[src/rtl/decode_hazard_stage.sv]
// Decode stage: hazard detection, in-ID branch resolution,
// squash of the branch shadow slot and the ID/EX register.
module decode_hazard_stage #(
  parameter int XLEN  = 32,
  parameter int CNT_W = 16
) (
  input  logic             clock,
  input  logic             reset,
  input  logic             if_id_valid,
  input  logic [31:0]      if_id_instruc,
  input  logic [XLEN-1:0]  if_id_nextpc,
  input  logic             ctl_writereg,
  input  logic             ctl_readmem,
  input  logic             ctl_writemem,
  input  logic             ctl_regdst,
  input  logic             ctl_usesrb,
  input  logic [1:0]       ctl_extmode,
  input  logic [1:0]       ctl_branch,
  output logic [4:0]       id_reg_addra,
  output logic [4:0]       id_reg_addrb,
  input  logic [XLEN-1:0]  reg_id_dataa,
  input  logic [XLEN-1:0]  reg_id_datab,
  input  logic             ex_id_writereg,
  input  logic             ex_id_readmem,
  input  logic [4:0]       ex_id_regdest,
  input  logic             mem_id_writereg,
  input  logic             mem_id_readmem,
  input  logic [4:0]       mem_id_regdest,
  input  logic [XLEN-1:0]  mem_id_value,
  input  logic             ex_id_stall,
  output logic             id_if_stall,
  output logic             id_if_selpcsource,
  output logic [XLEN-1:0]  id_if_target,
  output logic             id_ex_valid,
  output logic             id_ex_writereg,
  output logic             id_ex_readmem,
  output logic             id_ex_writemem,
  output logic [XLEN-1:0]  id_ex_rega,
  output logic [XLEN-1:0]  id_ex_regb,
  output logic [XLEN-1:0]  id_ex_imedext,
  output logic [4:0]       id_ex_regdest,
  output logic [CNT_W-1:0] id_stall_cnt
);

  logic [4:0]      rs, rt, rd;
  logic [15:0]     imm;
  logic            is_br, is_jmp, use_rt, v;
  logic            m_ex, m_mem, haz, take;
  logic            fwd_a, fwd_b, eq;
  logic [XLEN-1:0] opa, opb;
  logic [XLEN-1:0] imm_sx, imm_zx, imm_ext;
  logic [XLEN-1:0] br_tgt, jmp_tgt;
  logic            squash_q, squash_d;
  logic [CNT_W-1:0] cnt_q, cnt_d;
  logic            unused_opcode;

  assign rs  = if_id_instruc[25:21];
  assign rt  = if_id_instruc[20:16];
  assign rd  = if_id_instruc[15:11];
  assign imm = if_id_instruc[15:0];
  assign unused_opcode = ^if_id_instruc[31:26];

  assign id_reg_addra = rs;
  assign id_reg_addrb = rt;

  assign is_br  = ctl_branch[1];
  assign is_jmp = (ctl_branch == 2'b01);
  assign use_rt = ctl_usesrb | is_br;
  assign v      = if_id_valid & ~squash_q;

  assign m_ex  = (ex_id_regdest != 5'd0) &
                 ((ex_id_regdest == rs) |
                  ((ex_id_regdest == rt) & use_rt));
  assign m_mem = (mem_id_regdest != 5'd0) &
                 ((mem_id_regdest == rs) |
                  ((mem_id_regdest == rt) & use_rt));

  assign haz = v & (
      (ex_id_readmem & ex_id_writereg & m_ex) |
      (is_br & ex_id_writereg & m_ex) |
      (is_br & mem_id_readmem & mem_id_writereg & m_mem));

  // forward a MEM-stage ALU result into the branch comparator
  assign fwd_a = mem_id_writereg & ~mem_id_readmem &
                 (mem_id_regdest != 5'd0) & (mem_id_regdest == rs);
  assign fwd_b = mem_id_writereg & ~mem_id_readmem &
                 (mem_id_regdest != 5'd0) & (mem_id_regdest == rt);
  assign opa = fwd_a ? mem_id_value : reg_id_dataa;
  assign opb = fwd_b ? mem_id_value : reg_id_datab;
  assign eq  = (opa == opb);

  assign imm_sx  = {{(XLEN-16){imm[15]}}, imm};
  assign imm_zx  = {{(XLEN-16){1'b0}}, imm};
  assign br_tgt  = if_id_nextpc + (imm_sx << 2);
  assign jmp_tgt = {if_id_nextpc[XLEN-1:28], if_id_instruc[25:0], 2'b00};

  // immediate extension select
  always_comb begin
    imm_ext = imm_sx;
    unique case (ctl_extmode)
      2'b01:   imm_ext = imm_zx;
      2'b10:   imm_ext = imm_zx << 16;
      default: imm_ext = imm_sx;
    endcase
  end

  // redirect decision and target select
  always_comb begin
    take = 1'b0;
    unique case (ctl_branch)
      2'b01:   take = 1'b1;
      2'b10:   take = eq;
      2'b11:   take = ~eq;
      default: take = 1'b0;
    endcase
    take = take & v & ~haz & ~ex_id_stall;
  end

  assign id_if_selpcsource = take;
  assign id_if_target      = is_jmp ? jmp_tgt : br_tgt;
  assign id_if_stall       = haz | ex_id_stall;

  // squash flag and saturating stall counter next state
  always_comb begin
    squash_d = squash_q;
    if (take)
      squash_d = 1'b1;
    else if (!id_if_stall)
      squash_d = 1'b0;
    cnt_d = cnt_q;
    if (haz && !(&cnt_q))
      cnt_d = cnt_q + CNT_W'(1);
  end

  // squash flag and stall counter state
  always_ff @(posedge clock or negedge reset) begin
    if (!reset) begin
      squash_q <= 1'b0;
      cnt_q    <= '0;
    end else begin
      squash_q <= squash_d;
      cnt_q    <= cnt_d;
    end
  end

  assign id_stall_cnt = cnt_q;

  // ID/EX register: hold on back-pressure, bubble on hazard or empty slot
  always_ff @(posedge clock or negedge reset) begin
    if (!reset) begin
      id_ex_valid    <= 1'b0;
      id_ex_writereg <= 1'b0;
      id_ex_readmem  <= 1'b0;
      id_ex_writemem <= 1'b0;
      id_ex_rega     <= '0;
      id_ex_regb     <= '0;
      id_ex_imedext  <= '0;
      id_ex_regdest  <= '0;
    end else if (!ex_id_stall) begin
      id_ex_valid    <= v & ~haz;
      id_ex_writereg <= v & ~haz & ctl_writereg;
      id_ex_readmem  <= v & ~haz & ctl_readmem;
      id_ex_writemem <= v & ~haz & ctl_writemem;
      id_ex_rega     <= reg_id_dataa;
      id_ex_regb     <= reg_id_datab;
      id_ex_imedext  <= imm_ext;
      id_ex_regdest  <= ctl_regdst ? rd : rt;
    end
  end

endmodule

[config.mk]
export PLATFORM = ihp-sg13g2
export DESIGN_NAME = decode_hazard_stage
export DESIGN_NICKNAME = d
export VERILOG_FILES = /design/src/rtl/decode_hazard_stage.sv
export SDC_FILE = /design/constraint.sdc
export NUM_CORES = 1
export LEC_CHECK = 0
export ABC_CLOCK_PERIOD_IN_PS = 5900
export BUFFER_PORTS_ARGS = -buffer_cell sg13g2_buf_2
export CORE_ASPECT_RATIO = 1.25
export CORE_UTILIZATION = 35
export CTS_CLUSTER_DIAMETER = 120
export DETAILED_ROUTE_END_ITERATION = 8
export SYNTH_ARGS = -nofsm -noshare
export SYNTH_HDL_FRONTEND = slang
export SYNTH_SLANG_ARGS = --single-unit
[constraint.sdc]
create_clock -name clock -period 5.9 [get_ports clock]
set_input_delay 1.18 -clock clock [delete_from_list [all_inputs] [get_ports clock]]
set_output_delay 1.18 -clock clock [all_outputs]
set_load 0.01 [all_outputs]
==> results of run 1 <==
## critical path, stage by stage
cell and delay [ps]:
sg13g2_buf_2 100, sg13g2_xor2_1 120, sg13g2_nor3_1 180, sg13g2_nand4_1 450, sg13g2_nor2_2 310, sg13g2_buf_1 240
sg13g2_nor4_1 110, sg13g2_nor4_1 300, sg13g2_nand4_1 250, sg13g2_nor4_1 220, sg13g2_mux2_1 240, sg13g2_buf_2 110
## area by class of cell
class / count / area (um^2) / share of cell area, %
Multi-Input combinational cell: 819 / 8651 / 43.16
Clock buffer: 49 / 1504 / 7.505
Sequential cell: 122 / 5977 / 29.82
Clock inverter: 6 / 32.66 / 0.1630
Timing Repair Buffer: 425 / 3712 / 18.52
Inverter: 30 / 165.1 / 0.8238
## logic make-up after synthesis
kind of cell / synth area share [%]
AO/OA/AOI/OAI: 12.04
XOR/XNOR: 9.851
buffers and inverters: 6.354
flip-flops: 38.26
multiplexers: 8.015
AND/OR/NAND/NOR: 25.47
## power by group
part	internal, mW	total, mW	switching [mW]
sequential	1.20	1.23	0.0301
combinational	0.193	0.412	0.219
clock	0.806	1.14	0.334
total	2.20	2.78	0.583
## cell usage after synthesis (all sizes together), types with 10 or more instances
master,n
buf,84
nand2,159
nor2,42
a221oi,11
a21oi,92
xnor2,40
nand2b,10
nor3,46
xor2,66
nand3,20
mux2,69
nand4,14
and2,13
a22oi,15
nor4,49
or2,62
and4,11
dfrbpq,122
nor2b,13
inv,30
o21ai,66
## stage by stage
stage	worst slack, ps	util, %
finish	906.6	45.33
global route	540.7	45.33
CTS	808.2	45.33
detailed placement	815.7	41.86
global placement	833.9	41.86
floorplan	2004	-
## per-layer routing
layer	global-route usage, %	vias to the layer above	wire (um)	part of all wire (%)
Metal1	-	4513	-	-
Metal2	24.63	4225	23840	53
Metal3	14.63	221	19390	43
Metal4	0.2548	4	1456	3.3
Metal5	0	-	22	0.049
## flip-flops by register name, summed over array words and instances (netlist names)
name,flops
id_ex_imedext,32
id_ex_writereg,1
id_stall_cnt,16
id_ex_writemem,1
id_ex_readmem,1
id_ex_rega,32
id_ex_regb,32
id_ex_valid,1
id_ex_regdest,5
squash_q,1
## worst paths after layout
kind | start | to | slack, ps | depth (start not counted)
max | if_id_instruc[24] | id_if_selpcsource | 910 | 12
min | id_stall_cnt[3] | id_stall_cnt[3] | 280 | 1
max reg2reg | id_stall_cnt[1] | id_stall_cnt[3] | 4440 | 8
min reg2reg | id_stall_cnt[3] | id_stall_cnt[3] | 280 | 1
max in group asynchronous | reset | id_ex_rega[28] | 3800 | 5
min in group asynchronous | reset | id_ex_imedext[13] | 1080 | 1
## cells in the final DEF (no fill, tap or decap), types with 5 or more instances in the layout
cell type	n
sg13g2_buf_2	346
sg13g2_nand2_1	159
sg13g2_dfrbpq_1	122
sg13g2_a21oi_1	90
sg13g2_buf_1	79
sg13g2_mux2_1	69
sg13g2_xor2_1	66
sg13g2_o21ai_1	66
sg13g2_or2_1	62
sg13g2_nor4_1	48
sg13g2_nor3_1	45
sg13g2_xnor2_1	40
sg13g2_nor2_1	38
sg13g2_inv_1	35
sg13g2_buf_8	33
sg13g2_nand3_1	20
sg13g2_buf_16	16
sg13g2_a22oi_1	15
sg13g2_nand4_1	14
sg13g2_nor2b_1	13
sg13g2_and2_1	13
sg13g2_and4_1	11
sg13g2_a221oi_1	11
sg13g2_nand2b_1	10
sg13g2_a21o_1	9
sg13g2_nand3b_1	5
==> flow_summary.ini, run 1 <==
[clock_tree]
cts-buffers-inserted = 49
cts_hold_fix_bufs = 0
cts_tree = built
cts_repair_resize_count = 0
insertion_delay_ps = 380
cts_max_path_buffers = 3
clkTransAtPathRegs_ps = 20
post_cts.repair.setup_buffers = 0
clock-root-buffer = sg13g2_buf_8
clock_sink_count = 122
ctsHtreeMaxLevel = 5

[timing]
final.setup_skew_ps = 7.617
fin_tns_setup_ps = 0
timing.slew.headroom_pct = 81.48
max_freq_ghz = 0.2003
rsz_0062_raised_after_global_routing = no
worst_pin_slew_ps = 464.4
finalHoldViolations = 0
min_hold_slack_ps = 284.4
min_period_over_period_pct = 84.63
slew_viol_final = 0
final.min_clock_period_ps = 4993
timing.final.setup_violations = 0
pins_over_their_fanout_limit = 1

[global_routing]
first_pass_grt_wire_length_mm = 66.02
pin_count_of_the_biggest_net_entering_global_routing = 17
grt.total_usage_pct = 9.586
initial_antenna_violation_count = 0
global_route.overflow_total = 0
grt_pass1_vias = 8889

[die]
die_h_um = 271.2
design.die.area_um2 = 60730
die_width_um = 224.0
n_tap_cell = 0
core-area_um2 = 44210
boundaryPins = 352
std_cell_rows = 62
initial_core_util_pct = 35.33

[logic_synthesis]
postSynthNetCount = 1242
area_share_of_the_leading_cell_type_in_the_synthesized_netlist_pct = 38.26
synth_top_cells_by_area = sg13g2_dfrbpq_1 38%, sg13g2_mux2_1 8.0%, sg13g2_nand2_1 7.4%
ys_types = 34
netlist_instances = 1055
yosys_register_bits = 122
post_synthesis_sequential_area_ratio_pct = 38.26
synth-main-ff-cell = sg13g2_dfrbpq_1
syn_avg_cell_area_um2 = 14.81
synth_top_area_cell = sg13g2_dfrbpq_1
yosysWarnings = 1
mappedNetlistArea_um2 = 15620

[run_status]
outcome = finished, violations left
violated_checks = max-fanout violations

[finish]
final-instance-count-excl-fill = 1451
synthToLayoutAreaGrowth_pct = 28.31
layout-drive-gt1-share_pct = 27.84
stdcell_area_um2 = 20040
antennaDiodeCount = 0
fillerInstances = 2714
fin_nets = 1634

[critical_path]
critPathLaunchType = primary input
crit_type = primary input to primary output
critical_path_required_ps = 4720
timing.critical_path.arrival_ps = 3810
cp-end-kind = primary output
top_fanout_value_on_the_critical_path = 8

[placement]
placed_cells = 1396
place.port_buffers = 345
gp_routability_congestion = 0.5767
post_dp_cell_area_um2 = 18510
post-dp-hpwl_mm = 36.78

[power_and_ir_drop]
power.density_cell_area_nw_per_um2 = 138.8
max-vdd-ir-drop_mv = 2.525
p_leak_nw = 1639
totalPowerFinal_mw = 2.781

[detailed_routing]
postRouteAntennaNets = 0
drt_drc_violations_left = 0
drt-initial-drc-count = 585
postRouteWirelength_mm = 44.71
routedWlPerCell_um = 30.81
vias = 8963
number_of_vias_per_cell_after_detailed_routing = 6.177
dr.pass1.iters = 5

[run]
timing.max_cap.violations = 0

[min_path]
min-delay-path-class = flop to flop
(Power assumes the default switching activity.)
==> run 2: changes to the inputs <==
--- a/config.mk
+++ b/config.mk
@@ -5,7 +5,7 @@
 export SDC_FILE = /design/constraint.sdc
 export NUM_CORES = 1
 export LEC_CHECK = 0
-export ABC_CLOCK_PERIOD_IN_PS = 5900
+export ABC_CLOCK_PERIOD_IN_PS = 4900
 export BUFFER_PORTS_ARGS = -buffer_cell sg13g2_buf_2
 export CORE_ASPECT_RATIO = 1.25
 export CORE_UTILIZATION = 35
==> constraint.sdc (replaced) <==
create_clock -name clock -period 4.9 [get_ports clock]
set_input_delay 0.98 -clock clock [delete_from_list [all_inputs] [get_ports clock]]
set_output_delay 0.98 -clock clock [all_outputs]
set_load 0.01 [all_outputs]
==> run 2 against run 1 <==
Critical path depth up 1. The flow still finishes with violations (max-fanout violations). Sequential cell count unchanged. Critical endpoint unchanged. Global-route usage down 0.16 points. Worst hold slack about the same. Clock-buffer cell count unchanged. Core utilization up 0.082 points.
==> flow_summary.ini, run 2 (synthesis gave the netlist of run 1 again) <==
[clock_tree]
insertion_delay_ps = 370
clock-root-buffer = sg13g2_buf_8
cts_hold_fix_bufs = 0
cts_repair_resize_count = 0
clock_sink_count = 122
clkTransAtPathRegs_ps = 20
post_cts.repair.setup_buffers = 0
cts_max_path_buffers = 3
ctsHtreeMaxLevel = 5
cts_tree = built
cts-buffers-inserted = 49

[timing]
pins_over_their_fanout_limit = 1
timing.final.setup_violations = 0
fin_tns_setup_ps = 0
rsz_0062_raised_after_global_routing = no
final.min_clock_period_ps = 4416
final.setup_skew_ps = 3.516
finalHoldViolations = 0
worst_pin_slew_ps = 437.9
min_period_over_period_pct = 90.13
timing.slew.headroom_pct = 82.54
max_freq_ghz = 0.2264
slew_viol_final = 0

[min_path]
min-delay-start = id_ex_imedext[5]
min-delay-path-class = flop to flop

[run_status]
violated_checks = max-fanout violations
outcome = finished, violations left

[power_and_ir_drop]
p_leak_nw = 1641
max-vdd-ir-drop_mv = 6.300
power_frac_comb_pct = 14.8
p_int_mw = 2.645
totalPowerFinal_mw = 3.344
power.density_cell_area_nw_per_um2 = 166.6
proportion_of_power_drawn_by_flip_flops_and_latches_pct = 44.2
power_switching_mw = 0.6980
share_clk_of_total_power_pct = 41.0
p_sw_share_pct = 20.87

[global_routing]
initial_antenna_violation_count = 0
pin_count_of_the_biggest_net_entering_global_routing = 17
grt.total_usage_pct = 9.424
grt_pass1_vias = 8878
global_route.overflow_total = 0
first_pass_grt_wire_length_mm = 65.21

[finish]
fin_nets = 1639
mostFrequentLayoutCells = 346 x sg13g2_buf_2, 159 x sg13g2_nand2_1, 122 x sg13g2_dfrbpq_1
antennaDiodeCount = 0
final-instance-count-excl-fill = 1456
fillerInstances = 2672
layout.area.seq_um2 = 5977
layout-drive-gt1-share_pct = 27.75
synthToLayoutAreaGrowth_pct = 28.54
top_regs = id_ex_imedext (32), id_ex_rega (32), id_ex_regb (32)
most_frequent_standard_cell_in_the_layout_excluding_fill_and_tap_cells = sg13g2_buf_2
multi_input_comb_area_um2 = 8651

[critical_path]
reg2reg_from = id_stall_cnt[6]
cp-end-kind = primary output
timing.critical_path.from = if_id_instruc[24]
crit_type = primary input to primary output
timing.critical_path.arrival_ps = 3440
critPathLaunchType = primary input
top_fanout_value_on_the_critical_path = 8
timing.reg2reg.setup_slack_ps = 3470
critical_path_required_ps = 3920

[detailed_routing]
postRouteAntennaNets = 0
dr.pass1.iters = 5
drt_drc_violations_left = 0
vias = 8781
number_of_vias_per_cell_after_detailed_routing = 6.031
postRouteWirelength_mm = 43.97
routedWlPerCell_um = 30.20
drt-initial-drc-count = 530

[die]
boundaryPins = 352
std_cell_rows = 62
n_tap_cell = 0
core-area_um2 = 44210
die_h_um = 271.2
design.die.area_um2 = 60730
initial_core_util_pct = 35.33
die_width_um = 224.0

[placement]
post-dp-hpwl_mm = 36.56
gp_routability_congestion = 0.5809
place.port_buffers = 345
placed_cells = 1401

[run]
timing.max_cap.violations = 0
[run 2: cell types whose count changed in the layout (fill, tap and decap cells not counted)]
cell / delta
sg13g2_buf_1: +5
[run 2: worst paths after layout]
path,endpoint,cells after the start
worst min-delay path,id_ex_imedext[5],2
worst min register to register,id_ex_imedext[5],2
max in group asynchronous,id_ex_imedext[12],5
min in group asynchronous,id_ex_rega[0],1
worst max-delay path,id_if_selpcsource,13
worst max register to register,id_stall_cnt[3],8
[run 2: power by group through the flow]
stage / registers (mW) / logic [mW] / clock network, mW
5_1_grt: 1.48 / 0.543 / 1.44
4_1_cts: 1.48 / 0.499 / 1.38
6_report: 1.48 / 0.495 / 1.37
2_1_floorplan: 1.50 / 0.238 / 0
3_3_place_gp: 1.48 / 0.491 / 0
3_5_place_dp: 1.49 / 0.497 / 0
[run 2: metal layers]
layer | global-route usage, % | vias to the layer above | wire length [um]
Metal5 | 0 | - | 0
Metal4 | 0 | 0 | 1009
Metal3 | 14.10 | 156 | 18690
Metal2 | 24.83 | 4096 | 24270
Metal1 | - | 4529 | -
[run 2: critical path, stage by stage]
cell and delay (ps):
sg13g2_buf_2 100, sg13g2_xor2_1 120, sg13g2_nor3_1 180, sg13g2_nand4_1 290
sg13g2_nor2_2 170, sg13g2_buf_1 190, sg13g2_buf_1 210, sg13g2_nor4_1 120
sg13g2_nor4_1 200, sg13g2_nand4_1 260, sg13g2_nor4_1 270, sg13g2_mux2_1 230
sg13g2_buf_2 100
[run 2: layout make-up]
| type | count | share of cell area [%] |
|---|---|---|
| Clock buffer | 49 | 7.491 |
| Clock inverter | 6 | 0.1627 |
| Inverter | 30 | 0.8223 |
| Multi-Input combinational cell | 819 | 43.09 |
| Sequential cell | 122 | 29.77 |
| Timing Repair Buffer | 430 | 18.67 |
[run 2: per-stage QoR]
stage | setup slack, ps | util (%) | hold WS (ps) | instance area, um^2
floorplan | 1404 | - | 289.4 | 15620
global placement | 434.1 | 41.94 | 278.5 | 18540
detailed placement | 409.3 | 41.94 | 281.4 | 18540
CTS | 399.7 | 45.42 | 287.9 | 20080
global route | 243.1 | 45.42 | 303.2 | 20080
finish | 483.6 | 45.42 | 284.7 | 20080
